**src/rtl/nvme_doorbell_cq_ctrl.sv**
```systemverilog
// NVMe doorbell sequencer and CQ consumer. SQ-tail and CQ-head doorbells share one
// AXI-Lite write channel via round-robin; CQ entries are phase-checked and forwarded.
module nvme_doorbell_cq_ctrl #(
   parameter int          OUTSTANDING   = 16,
   parameter int          NL_ADDR_WIDTH = 32,
   parameter int          NL_DATA_WIDTH = 32,
   parameter logic [31:0] SQ_DB_ADDR    = 32'h0000_1000,
   parameter logic [31:0] CQ_DB_ADDR    = 32'h0000_1004
) (
   input  logic                             clk,
   input  logic                             rstn,
   input  logic [$clog2(OUTSTANDING)-1:0]   sq_tail,
   input  logic                             cqe_valid,
   output logic                             cqe_ready,
   input  logic [127:0]                     cqe_data,
   output logic [$clog2(OUTSTANDING)-1:0]   sq_head,
   output logic                             cpl_valid,
   input  logic                             cpl_ready,
   output logic [15:0]                      cpl_cid,
   output logic [14:0]                      cpl_status,
   output logic [NL_ADDR_WIDTH-1:0]         nl_awaddr,
   output logic                             nl_awvalid,
   input  logic                             nl_awready,
   output logic [NL_DATA_WIDTH-1:0]         nl_wdata,
   output logic [NL_DATA_WIDTH/8-1:0]       nl_wstrb,
   output logic                             nl_wvalid,
   input  logic                             nl_wready,
   input  logic [1:0]                       nl_bresp,
   input  logic                             nl_bvalid,
   output logic                             nl_bready,
   output logic                             db_err
);

   localparam int PW = $clog2(OUTSTANDING);
   localparam logic [NL_ADDR_WIDTH-1:0] SQ_ADDR = NL_ADDR_WIDTH'(SQ_DB_ADDR);
   localparam logic [NL_ADDR_WIDTH-1:0] CQ_ADDR = NL_ADDR_WIDTH'(CQ_DB_ADDR);
   localparam logic [PW-1:0] HEAD_LAST = PW'(OUTSTANDING - 1);

   typedef enum logic [1:0] {ST_IDLE, ST_ISSUE, ST_WAIT_B} state_t;

   state_t                   r_state;
   state_t                   w_state_nxt;
   logic [PW-1:0]            r_rung_tail;
   logic [PW-1:0]            r_cq_head;
   logic [PW-1:0]            r_sq_head;
   logic                     r_exp_phase;
   logic                     r_cq_pending;
   logic                     r_last_grant_cq;
   logic                     r_awvalid;
   logic                     r_wvalid;
   logic [NL_ADDR_WIDTH-1:0] r_awaddr;
   logic [NL_DATA_WIDTH-1:0] r_wdata;
   logic                     r_db_err;
   logic                     r_cpl_valid;
   logic [15:0]              r_cpl_cid;
   logic [14:0]              r_cpl_status;

   logic                     w_sq_pend;
   logic                     w_grant_sq;
   logic                     w_grant_cq;
   logic                     w_aw_done;
   logic                     w_w_done;
   logic                     w_cqe_ready;
   logic                     w_take;
   logic                     w_unused;

   assign w_sq_pend   = (sq_tail != r_rung_tail);
   assign w_aw_done   = ~r_awvalid | nl_awready;
   assign w_w_done    = ~r_wvalid | nl_wready;
   // Gated by rstn so the ready also reads 0 while the block is held in reset.
   assign w_cqe_ready = rstn & (~r_cpl_valid | cpl_ready);
   assign w_take      = cqe_valid & w_cqe_ready & (cqe_data[112] == r_exp_phase);
   assign w_unused    = ^{cqe_data[95:64+PW], cqe_data[63:0]};

   always_ff @(posedge clk or negedge rstn) begin
      if (!rstn) r_state <= ST_IDLE;
      else       r_state <= w_state_nxt;
   end

   always_comb begin
      w_state_nxt = r_state;
      w_grant_sq  = 1'b0;
      w_grant_cq  = 1'b0;
      case (r_state)
         ST_IDLE: begin
            if (w_sq_pend && r_cq_pending) begin
               w_grant_sq = r_last_grant_cq;
               w_grant_cq = ~r_last_grant_cq;
            end else begin
               w_grant_sq = w_sq_pend;
               w_grant_cq = r_cq_pending;
            end
            if (w_grant_sq || w_grant_cq) w_state_nxt = ST_ISSUE;
         end
         ST_ISSUE:  if (w_aw_done && w_w_done) w_state_nxt = ST_WAIT_B;
         ST_WAIT_B: if (nl_bvalid) w_state_nxt = ST_IDLE;
         default:   w_state_nxt = ST_IDLE;
      endcase
   end

   always_ff @(posedge clk or negedge rstn) begin
      if (!rstn) begin
         r_rung_tail     <= '0;
         r_last_grant_cq <= 1'b1;
         r_awvalid       <= 1'b0;
         r_wvalid        <= 1'b0;
         r_awaddr        <= '0;
         r_wdata         <= '0;
         r_db_err        <= 1'b0;
      end else begin
         if (w_grant_sq) begin
            r_awaddr        <= SQ_ADDR;
            r_wdata         <= NL_DATA_WIDTH'(sq_tail);
            r_rung_tail     <= sq_tail;
            r_awvalid       <= 1'b1;
            r_wvalid        <= 1'b1;
            r_last_grant_cq <= 1'b0;
         end else if (w_grant_cq) begin
            r_awaddr        <= CQ_ADDR;
            r_wdata         <= NL_DATA_WIDTH'(r_cq_head);
            r_awvalid       <= 1'b1;
            r_wvalid        <= 1'b1;
            r_last_grant_cq <= 1'b1;
         end else begin
            // AW and W retire independently; address and data hold until both have.
            if (nl_awready) r_awvalid <= 1'b0;
            if (nl_wready)  r_wvalid  <= 1'b0;
         end
         if (r_state == ST_WAIT_B && nl_bvalid && nl_bresp != 2'b00) r_db_err <= 1'b1;
      end
   end

   always_ff @(posedge clk or negedge rstn) begin
      if (!rstn) begin
         r_cq_head    <= '0;
         r_sq_head    <= '0;
         r_exp_phase  <= 1'b1;
         r_cq_pending <= 1'b0;
         r_cpl_valid  <= 1'b0;
         r_cpl_cid    <= '0;
         r_cpl_status <= '0;
      end else begin
         if (w_take) begin
            r_cpl_valid  <= 1'b1;
            r_cpl_cid    <= cqe_data[111:96];
            r_cpl_status <= cqe_data[127:113];
            r_sq_head    <= cqe_data[64 +: PW];
            r_cq_head    <= r_cq_head + PW'(1);
            r_cq_pending <= 1'b1;
            if (r_cq_head == HEAD_LAST) r_exp_phase <= ~r_exp_phase;
         end else begin
            if (cpl_ready)  r_cpl_valid  <= 1'b0;
            if (w_grant_cq) r_cq_pending <= 1'b0;
         end
      end
   end

   assign cqe_ready  = w_cqe_ready;
   assign sq_head    = r_sq_head;
   assign cpl_valid  = r_cpl_valid;
   assign cpl_cid    = r_cpl_cid;
   assign cpl_status = r_cpl_status;
   assign nl_awaddr  = r_awaddr;
   assign nl_awvalid = r_awvalid;
   assign nl_wdata   = r_wdata;
   assign nl_wstrb   = '1;
   assign nl_wvalid  = r_wvalid;
   assign nl_bready  = (r_state == ST_WAIT_B);
   assign db_err     = r_db_err;

endmodule

```
**config.mk**
```make
export PLATFORM = asap7
export DESIGN_NAME = nvme_doorbell_cq_ctrl
export DESIGN_NICKNAME = d
export VERILOG_FILES = /design/src/rtl/nvme_doorbell_cq_ctrl.sv
export SDC_FILE = /design/constraint.sdc
export NUM_CORES = 1
export LEC_CHECK = 0
export ABC_AREA = 1
export BUFFER_PORTS_ARGS = -buffer_cell BUFx2_ASAP7_75t_R
export CAP_MARGIN = 20
export CORE_ASPECT_RATIO = 0.7
export CORE_MARGIN = 1
export CORE_UTILIZATION = 39
export CORNER = TC
export DETAILED_ROUTE_END_ITERATION = 16
export PLACE_DENSITY_LB_ADDON = 0.12
export SKIP_LAST_GASP = 1
export SLEW_MARGIN = 0
export SYNTH_ARGS = -nofsm -noshare
export SYNTH_HDL_FRONTEND = slang
export SYNTH_SLANG_ARGS = --single-unit
```
**constraint.sdc**
```tcl
# times in ps, capacitances in fF
create_clock -name clk -period 260 [get_ports clk]
set_clock_uncertainty 5 [all_clocks]
set_input_delay 26 -clock clk [delete_from_list [all_inputs] [get_ports clk]]
set_output_delay 26 -clock clk [all_outputs]
set_load 0.5 [all_outputs]
```
==> results of run 1 <==
cell usage in the layout (no fill, tap or decap), types with 2 or more instances in the layout:
cell           n
AND2x2         2
AND3x1         3
AO21x1        40
AOI21x1       12
BUFx10         4
BUFx2        178
BUFx3          8
BUFx4          9
BUFx6f         4
DFFASRHQNx1   58
INVx1         65
NAND2x1       11
NAND2x2        6
NOR2x1        46
OAI21x1       11
OR2x2          3
OR3x1          2
TIEHIx1       62
TIELOx1       58
XNOR2x2        5
XOR2x2         7
report_power, final:
part / switching (mW) / leakage [nW] / internal [mW] / total [mW]
Combinational: 0.288 / 28.2 / 0.324 / 0.612
Sequential: 0.0909 / 10.0 / 0.426 / 0.517
Clock: 0.0996 / 2.55 / 0.133 / 0.233
Total: 0.478 / 40.7 / 0.884 / 1.36
registers in the layout, summed over array words and instances (netlist names):
name	flops
r_rung_tail	4
db_err	1
r_last_grant_cq	1
r_state	2
cpl_cid	16
r_exp_phase	1
r_cq_head	4
nl_wvalid	1
sq_head	4
r_cq_pending	1
cpl_valid	1
nl_wdata	4
nl_awvalid	1
nl_awaddr	2
cpl_status	15
worst register-to-register path, stage by stage, from the launching register on:
cell and delay [ps]:
DFFASRHQNx1 70, XNOR2x2 43, NOR2x1 17, NAND2x2 14, AOI21x1 40, AOI21x1 29, NAND2x2 14
cell usage after synthesis:
| library cell | number |
|---|---|
| TIEHIx1 | 1 |
| XNOR2x2 | 5 |
| NAND2x2 | 6 |
| OAI21x1 | 11 |
| BUFx2 | 68 |
| XOR2x1 | 1 |
| BUFx3 | 2 |
| INVx1 | 65 |
| AND2x2 | 2 |
| NOR2x1 | 46 |
| OR2x2 | 3 |
| OA21x2 | 1 |
| AND3x1 | 3 |
| AO21x1 | 40 |
| AOI21x1 | 12 |
| NAND2x1 | 11 |
| XOR2x2 | 7 |
| OR3x1 | 2 |
| TIELOx1 | 1 |
| DFFASRHQNx1 | 58 |
worst max path at each step:
stage,startpoint,to,slack [ps],depth (start not counted)
after CTS,r_rung_tail[2],nl_wdata[3],10,6
after global placement,r_rung_tail[3],nl_wdata[0],11,6
final,r_rung_tail[2],nl_wdata[3],11,6
after global routing,r_state[0],nl_wdata[0],0.7,5
after detailed placement,r_rung_tail[3],nl_wdata[0],10,6
after floorplan,r_state[0],nl_wdata[0],3,6
cells by family (layout without fill, tap and decap cells):
group,count (synthesis),count (layout),share of synthesized area (%)
buffers and inverters,135,270,17.66
AND/OR/NAND/NOR,73,73,14.91
AO/OA/AOI/OAI,64,64,13.91
flip-flops,58,58,48.68
XOR/XNOR,13,13,4.648
other,2,120,0.1937
routing by layer:
| metal | vias up | global-route usage, % |
|---|---|---|
| M7 | - | 0 |
| M6 | 0 | 0 |
| M5 | 0 | 2.751 |
| M4 | 88 | 3.687 |
| M3 | 218 | 13.03 |
| M2 | 1711 | 16.07 |
| M1 | 1344 | - |
layout make-up:
cell class              instances  share of cell area, %
inverters                      65                  4.493
repair buffers                189                  22.42
multi-input cells             150                  23.89
flip-flops and latches         58                  34.75
clock buffers                  14                  2.857
well taps                      66                  3.041
tie cells                     120                  8.295
clock inverters                 2                 0.2535
what timing repair did:
action | in CTS | in global routing
hold buffers | 82 | 0
hold endpoints to repair | 40 | 0
setup buffers | 0 | 0
==> results.md, run 1 <==
* **cell family contributing the most delay on the critical path** flip-flops
* **Seq/Total Area, Yosys** 48.68%
* **Synth Instances** 345
* **final core utilization** 55.49%
* **Achievable Freq** 4.008 GHz
* **Total GRT Usage** 7.187%
* **antenna-violating nets left** 0
* **startpoint type of the worst setup path** flip-flop
* **layout overhead on the synthesized area** 40.09%
* **slew at the pin with the worst max-slew slack** 176.1 ps
* **global-route wire length before repair** 1540 um
* **shortest clock period the worst path allows after layout** 249.5 ps
* **required time at the endpoint of the critical path** 298 ps
* **die boundary height** 11.00 um
* **TritonCTS Buffers** 9
* **detailed-route DRC error count** 0
* **post-CTS sizing** 0
* **DIE AREA** 163.5 sq um
* **end of the worst hold path** nl_wdata[1]
* **top cell type by total area after synthesis** DFFASRHQNx1
* **PnR Total Power** 1.362 mW
* **CTS tree** built
* **final global-route overflow total** 0
* **Syn. warnings** 1
* **IO Count** 250
* **fraction of synthesized cell area taken by the top area cell type** 48.68%
* **Arrival @ worst endpoint** 288 ps
* **number of max-slew violations in the final report** 0
* **area of all placed cells without fillers** 63.28 sq um
* **Final #Nets** 734
* **number of distinct library cells after synthesis** 20
* **power density over the cells** 21530 nW/um^2
* **Multi-input gate area** 15.12 sq um
* **worst slew slack as a fraction of its limit** 44.96%
* **total M3 wirelength after detailed routing** 391 um
* **TritonRoute pass-1 iters** 2
* **worst-path maximum fanout** 7
* **Die W** 14.86 um
* **M4 Routed Length** 90 um
* **setup violation total in the final timing report** 0
* **routed length per placed instance** 1.375 um
* **Slowest-stage cell, CP** DFFASRHQNx1
* **Reg-to-Reg End** nl_wdata[3]
* **final setup slack of the worst path** 10.51 ps
* **row cnt** 33
* **depth of the CTS H-tree** 3
* **Placed Instance Area** 55.33 sq um
* **routed vias** 3361
* **post-DR vias/cell** 5.062
* **worst setup timing slack at the placement stage** 10.02 ps
* **fill cell instance count of the final layout** 635
* **Cells after DPL** 566
* **result of the run** complete, no violations
* **post-route setup TNS** 0 ps
* **Iter 0 DRT Violations** 45
* **Synth Register Bits** 58
* **post-route clock period utilization** 95.96%
* **worst r2r path cells** 6
* **Initial Util** 39.61%
* **worst flop-to-flop path startpoint** r_rung_tail[2]
* **Worst Hold Depth** 5
* **DRT Wirelength** 913 um
* **hold_ws** 5.055 ps
* **core box area** 114.0 sq um
* **type of the worst setup path** reg2reg
* **unrepaired setup endpoints after global routing** false
* **clk root buf** BUFx4
* **number of endpoints with negative hold slack in the final report** 0
* **highest routing layer actually used** M5
* **maximum ir drop on the vdd rail** 4.518 mV
* **netlist area before placement** 45.17 sq um
* **clock slew seen by the registers of the worst setup and hold paths** 20 ps
* **final HPWL from detailed placement** 666.1 um
* **maximum number of pins on one net before global-route repair** 59
* **Critical path buffers and inverters** 0
* **critical path cell sequence** XNOR2x2 -> NOR2x1 -> NAND2x2 -> AOI21x1 -> AOI21x1 -> NAND2x2
* **worst skew pair latency** 61 ps
* **number of sinks on the clock net** 58
* **number of global-route vias before repair** 3378
* **gpl congestion** 0.5429
* **Maximum Capacitance Violations** 0
* **average footprint of a synthesized cell** 0.1309 sq um
* **M2 layer wirelength in the final routing** 371 um
* **Bufs on Longest Clock Path** 2
* **antenna diode instance count** 0
* **worst min path class** in2reg
* **slowest stage delay, CP** 70 ps
* **FF-to-FF setup slack** 11 ps
* **hold path startpoint** sq_tail[1]
* **top area cells in the synthesized netlist** DFFASRHQNx1 (49%), BUFx2 (11%), NOR2x1 (8.9%)
* **final std cells w/o fill** 664
* **ratio of cells with drive above 1 in the final layout** 38.29%
* **footprint of the flip-flops and latches** 21.99 sq um
* **IO Port Bufs** 95
* **kind of end point of the critical path** flip-flop
* **leakage power summed over all cells** 40.73 nW
Power figures use the tool's default switching activity.
==> run 2, diff against run 1 <==
==> constraint.sdc (replaced) <==
# times in ps, capacitances in fF
create_clock -name clk -period 260 [get_ports clk]
set_clock_uncertainty 5 [all_clocks]
set_input_delay 0 -clock clk [delete_from_list [all_inputs] [get_ports clk]]
set_output_delay 0 -clock clk [all_outputs]
set_load 0.5 [all_outputs]
==> results.md, run 2 (same netlist as run 1, synthesis figures left out) <==
* **CTS tree** built
* **clk root buf** BUFx4
* **critical path cell sequence** XOR2x1 -> NAND2x1 -> NOR2x1 -> BUFx6f -> BUFx6f -> NOR2x1 -> AO21x1
* **TritonCTS Buffers** 9, unchanged
* **DRT Wirelength** 968 um, +6.0%
* **depth of the CTS H-tree** 3, unchanged
* **post-DR vias/cell** 5.036, -0.50%
* **startpoint type of the worst setup path** flip-flop
* **number of sinks on the clock net** 58, unchanged
* **commonest non-fill, non-tap cells in the layout** BUFx2 (228), INVx1 (65), TIEHIx1 (62)
* **Arrival @ worst endpoint** 291 ps, +3 ps
* **slew at the pin with the worst max-slew slack** 177.8 ps, +1.676 ps
* **number of endpoints with negative hold slack in the final report** 0, unchanged
* **core box area** 114.0 sq um, unchanged
* **type of the worst setup path** reg2reg
* **unrepaired setup endpoints after global routing** false
* **routed vias** 3596, +7.0%
* **Maximum Capacitance Violations** 0, unchanged
* **Bufs on Longest Clock Path** 2, unchanged
* **slowest stage delay, CP** 72 ps, +2 ps
* **part of the total power dissipated in sequential elements** 36.9%, -1.1 points
* **final global-route overflow total** 0, unchanged
* **global-route wire length before repair** 1594 um, +3.5%
* **Critical path buffers and inverters** 2, +2
* **Cells after DPL** 566, unchanged
* **shortest clock period the worst path allows after layout** 252.1 ps, +2.577 ps
* **Die W** 14.86 um, unchanged
* **maximum ir drop on the vdd rail** 4.662 mV, +3.2%
* **worst-path maximum fanout** 18, +11
* **cell family contributing the most delay on the critical path** flip-flops
* **TritonRoute pass-1 iters** 2, unchanged
* **Initial Util** 39.61%, unchanged
* **result of the run** complete, no violations
* **Largest register FFs** 16, unchanged
* **final std cells w/o fill** 714, +7.5%
* **switching part of the total** 34.92%, -0.18 points
* **Iter 0 DRT Violations** 73, +62%
* **number of max-slew violations in the final report** 0, unchanged
* **leakage power summed over all cells** 44.30 nW, +8.8%
* **die boundary height** 11.00 um, unchanged
* **internal power summed over all cells** 913.1 uW, +3.3%
* **maximum number of pins on one net before global-route repair** 59, unchanged
* **IO Port Bufs** 95, unchanged
* **ratio of cells with drive above 1 in the final layout** 43.06%, +4.8 points
* **final setup slack of the worst path** 7.935 ps, -2.577 ps
* **final core utilization** 58.71%, +3.2 points
* **worst min path class** in2reg
* **antenna-violating nets left** 0, unchanged
* **setup violation total in the final timing report** 0, unchanged
* **required time at the endpoint of the critical path** 299 ps, about the same
* **detailed-route DRC error count** 0, unchanged
* **post-route setup TNS** 0 ps, unchanged
* **worst slew slack as a fraction of its limit** 44.44%, -0.52 points
* **antenna diode instance count** 0, unchanged
* **Achievable Freq** 3.967 GHz, -1.0%
* **kind of end point of the critical path** flip-flop
* **clock power share** 16.5%, -0.6 points
* **PnR Total Power** 1.403 mW, +3.0%
* **Total GRT Usage** 7.405%, +0.22 points
* **power density over the cells** 20960 nW/um^2, -2.6%
* **clock slew seen by the registers of the worst setup and hold paths** 21 ps, about the same
* **part of the total power dissipated in combinational logic** 46.6%, +1.7 points
* **IO Count** 250, unchanged
* **Final #Nets** 784, +6.8%
* **worst setup timing slack at the placement stage** 10.02 ps, unchanged
* **post-route clock period utilization** 96.95%, +0.99 points
* **switching power total** 490.0 uW, +2.5%
* **number of global-route vias before repair** 3581, +6.0%
* **DIE AREA** 163.5 sq um, unchanged
* **layout overhead on the synthesized area** 48.22%
* **most frequent standard cell in the layout excluding fill and tap cells** BUFx2
* **Slowest-stage cell, CP** DFFASRHQNx1
* **final HPWL from detailed placement** 666.1 um, unchanged
* **gpl congestion** 0.5429, unchanged
* **row cnt** 33, unchanged
* **routed length per placed instance** 1.356 um, -1.4%
* **worst skew pair latency** 61 ps, about the same
-- run 2: path summary, 6_finish.rpt --
check | from | end | slack (ps) | cells past startpoint
max | r_exp_phase | cpl_cid[4] | 8 | 7
max reg2reg | r_exp_phase | cpl_cid[4] | 8 | 7
min reg2reg | nl_awaddr[12] | nl_awaddr[12] | 51 | 1
min | cqe_data[100] | cpl_cid[4] | 3 | 5
max in group asynchronous | rstn | r_exp_phase | 151 | 4
min in group asynchronous | rstn | cpl_valid | 15 | 4
-- run 2: layout make-up --
cell class,instances,area [sq um]
timing repair buffer,239,17.86
clock buffer,14,1.808
inverter,65,2.843
fill,610,47.08
multi-input combinational,150,15.12
tap,66,1.925
clock inverter,2,0.1604
tie,120,5.249
sequential,58,21.99
-- run 2: tightest hold or removal path, stage by stage --
cell,delay [ps]
BUFx2,15
BUFx2,17
BUFx2,17
BUFx2,17
AO21x1,19
-- run 2: timing repair --
action	CTS	global route
setup buffers	0	0
hold buffers	117	15
setup endpoints to repair	0	5
endpoints found under the hold margin	105	15
resized for setup	0	1
-- run 2: layer usage --
| layer | wire length (um) | vias up | GRT usage (%) | share of wire [%] |
|---|---|---|---|---|
| M5 | 58 | 0 | 2.751 | 6.0 |
| M3 | 433 | 214 | 13.75 | 45 |
| M7 | 0 | - | 0 | 0 |
| M4 | 89 | 88 | 3.663 | 9.2 |
| M2 | 386 | 1850 | 16.39 | 40 |
| M6 | 0 | 0 | 0 | 0 |
| M1 | - | 1444 | - | - |
-- run 2: stage by stage --
step / instance area, sq um / hold slack, ps
after floorplan: 50.33 / -31.67
after global placement: 55.33 / 11.54
after detailed placement: 55.33 / 11.86
after CTS: 65.83 / -14.47
after global routing: 66.95 / 0.1358
final: 66.95 / 2.640
-- run 2: power by group through the flow --
stage | Combinational (mW) | Sequential (mW) | Clock (mW)
global placement | 0.591 | 0.523 | 0
finish | 0.653 | 0.518 | 0.232
global route | 0.695 | 0.527 | 0.244
CTS | 0.651 | 0.518 | 0.238
floorplan | 0.428 | 0.517 | 0
detailed placement | 0.595 | 0.524 | 0
==> run 3, diff against run 2 <==
Settings changed: ABC_AREA 1 to not set.
==> results.md, run 3 <==
* **result of the run** finished with violations
* **violations in the final reports** hold timing
* **number of max-slew violations in the final report** 0, unchanged
* **Arrival @ worst endpoint** 292 ps, about the same
* **CTS tree** built
* **fraction of synthesized cell area taken by the top area cell type** 48.29%, -0.39 points
* **antenna diode instance count** 0, unchanged
* **Die W** 14.91 um, +0.35%
* **post-route clock period utilization** 97.75%, +0.80 points
* **worst-path maximum fanout** 17, -1
* **Iter 0 DRT Violations** 58, -21%
* **core box area** 114.5 sq um, +0.42%
* **hold_ws** -1.300 ps, -3.940 ps
* **TritonRoute pass-1 iters** 3, +1
* **depth of the CTS H-tree** 3, unchanged
* **Final #Nets** 729, -7.0%
* **fraction of M2 tracks used by global routing** 16.48%, +0.093 points
* **required time at the endpoint of the critical path** 298 ps, about the same
* **antenna-violating nets left** 0, unchanged
* **IO Count** 250, unchanged
* **detailed-route DRC error count** 0, unchanged
* **type of the worst setup path** reg2reg
* **IO Port Bufs** 95, unchanged
* **setup violation total in the final timing report** 0, unchanged
* **global routing M3 resource utilization** 13.57%, -0.18 points
* **TritonCTS Buffers** 9, unchanged
* **Achievable Freq** 3.935 GHz, -0.82%
* **number of global-route vias before repair** 3504, -2.2%
* **Synth Register Bits** 58, unchanged
* **average footprint of a synthesized cell** 0.1397 sq um, +6.7%
* **commonest cells in the netlist** BUFx2 (62), DFFASRHQNx1 (58), INVx1 (57)
* **routed vias** 3575, -0.58%
* **FF-to-FF setup slack** 6 ps, -2 ps
* **Synth Instances** 326, -5.5%
* **number of endpoints with negative hold slack in the final report** 3, +3
* **leakage power summed over all cells** 44.50 nW, +0.45%
* **DIE AREA** 164.7 sq um, +0.69%
* **number of sinks on the clock net** 58, unchanged
* **Maximum Capacitance Violations** 0, unchanged
* **post-DR vias/cell** 5.433, +7.9%
* **worst skew pair latency** 60 ps, about the same
* **worst flop-to-flop path startpoint** r_rung_tail[2]
* **gpl congestion** 0.5505, +1.4%
* **Initial Util** 39.76%, +0.15 points
* **DRT Wirelength** 976 um, +0.83%
* **routed length per placed instance** 1.483 um, +9.4%
* **kind of end point of the critical path** flip-flop
* **Total GRT Usage** 7.482%, +0.077 points
* **ratio of cells with drive above 1 in the final layout** 53.55%, +10 points
* **final global-route overflow total** 0, unchanged
* **Post-synth ARST share** 100.0%, unchanged
* **worst min path class** in2async
* **area of all placed cells without fillers** 63.83 sq um, -4.7%
* **clock slew seen by the registers of the worst setup and hold paths** 20 ps, about the same
* **startpoint type of the worst setup path** flip-flop
* **worst r2r path cells** 6, -1
* **worst slew slack as a fraction of its limit** 44.30%, -0.14 points
* **cell with the most instances after synthesis** BUFx2
* **Largest register FFs** 16, unchanged
* **M4 Usage GRT** 3.523%, -0.14 points
* **slew at the pin with the worst max-slew slack** 178.2 ps, +0.4588 ps
* **Placed Instance Area** 54.41 sq um, -1.7%
* **most used flip-flop cell after synthesis** DFFASRHQNx1
* **Reg-to-Reg End** nl_wdata[0]
* **top cell type by total area after synthesis** DFFASRHQNx1
* **global-route wire length before repair** 1609 um, +0.94%
* **die boundary height** 11.04 um, +0.34%
* **most frequent standard cell in the layout excluding fill and tap cells** BUFx2
* **number of distinct library cells after synthesis** 33, +65%
* **commonest non-fill, non-tap cells in the layout** BUFx2 (197), TIEHIx1 (62), TIELOx1 (58), DFFASRHQNx1 (58), INVx1 (57)
* **Seq/Total Area, Yosys** 48.29%, -0.39 points
* **netlist area before placement** 45.53 sq um, +0.81%
* **top area cells in the synthesized netlist** DFFASRHQNx1 (48%), BUFx2 (9.9%), AND2x2 (6.9%)
* **clk root buf** BUFx4
* **maximum ir drop on the vdd rail** 4.207 mV, -9.7%
* **layout overhead on the synthesized area** 40.19%
* **power density over the cells** 21790 nW/um^2, +4.0%
* **Syn. warnings** 1, unchanged
* **maximum number of pins on one net before global-route repair** 59, unchanged
* **final HPWL from detailed placement** 656.8 um, -1.4%
* **row cnt** 33, unchanged
* **shortest clock period the worst path allows after layout** 254.2 ps, +2.092 ps
* **Bufs on Longest Clock Path** 2, unchanged
* **PnR Total Power** 1.391 mW, -0.87%
* **busiest grt layer** M2
run 3: cell types whose count changed in the layout (fill, tap and decap cells not counted), sizes merged, moves of 4 or more:
cell / delta
NAND3: +5
OA221: +4
NAND2: -14
NOR2: -44
OAI21: -7
AND2: +35
AO22: +4
OA21: +6
INV: -9
AOI21: -12
OR4: +5
BUF: -31
run 3: cells by family (layout without fill, tap and decap cells):
logic type	after synthesis	after routing	synth area share (%)
other	2	120	0.1921
AOI/OAI and AO/OA	63	63	15.72
buffers and inverters	132	280	19.12
DFF	58	58	48.29
and+or+nand+nor	62	62	13.51
xor gates and xnor gates	9	9	3.170
run 3: metrics by stage:
stage	TNS [ps]	util, %	cells	setup WS [ps]	hold WS (ps)
6_report	0	55.74	658	5.844	-1.300
5_1_grt	-2.305	55.74	658	-1.170	1.382
4_1_cts	0	55.51	655	5.675	0.7558
3_5_place_dp	0	47.52	539	19.47	10.19
3_3_place_gp	0	47.52	539	20.28	10.20
2_1_floorplan	0	-	444	23.61	-31.67
run 3: per-layer routing:
metal | vias to the layer above | wire, um
M7 | - | 0
M6 | 0 | 0
M5 | 0 | 81
M4 | 99 | 92
M3 | 237 | 416
M2 | 1882 | 384
M1 | 1357 | -
run 3: timing repair:
action                     4_1_cts  5_1_grt
hold buffers                   101        0
setup endpoints to repair        0        4
hold endpoints to repair       105        0
setup buffers                    0        3
gates resized for setup          0        0
run 3: area by class of cell:
cell class	count	area, sq um
Clock buffer	14	1.720
Clock inverter	1	0.07290
Fill cell	659	50.68
Inverter	57	2.493
Multi-Input combinational cell	134	14.76
Sequential cell	58	21.99
Tap cell	66	1.925
Tie cell	120	5.249
Timing Repair Buffer	208	15.63
run 3: worst max path at each step:
| stage | start | end | cells past startpoint |
|---|---|---|---|
| 2_1_floorplan | cpl_valid | r_cq_head[1] | 7 |
| 3_3_place_gp | r_rung_tail[2] | nl_awaddr[2] | 5 |
| 3_5_place_dp | r_rung_tail[2] | nl_awaddr[2] | 5 |
| 4_1_cts | r_rung_tail[2] | nl_wdata[1] | 6 |
| 5_1_grt | r_rung_tail[2] | nl_awvalid | 6 |
| 6_report | r_rung_tail[2] | nl_wdata[0] | 6 |
run 3: worst max-delay path, stage by stage, from the launching register on:
cell and delay (ps):
DFFASRHQNx1 65, XOR2x2 39, AND4x1 33, BUFx6f 28, OA221x2 25, AO22x2 20
BUFx2 17
run 3: power breakdown:
group	switching, mW	internal [mW]	total, mW
logic	0.274	0.384	0.658
clock network	0.0923	0.121	0.214
registers	0.0665	0.452	0.519
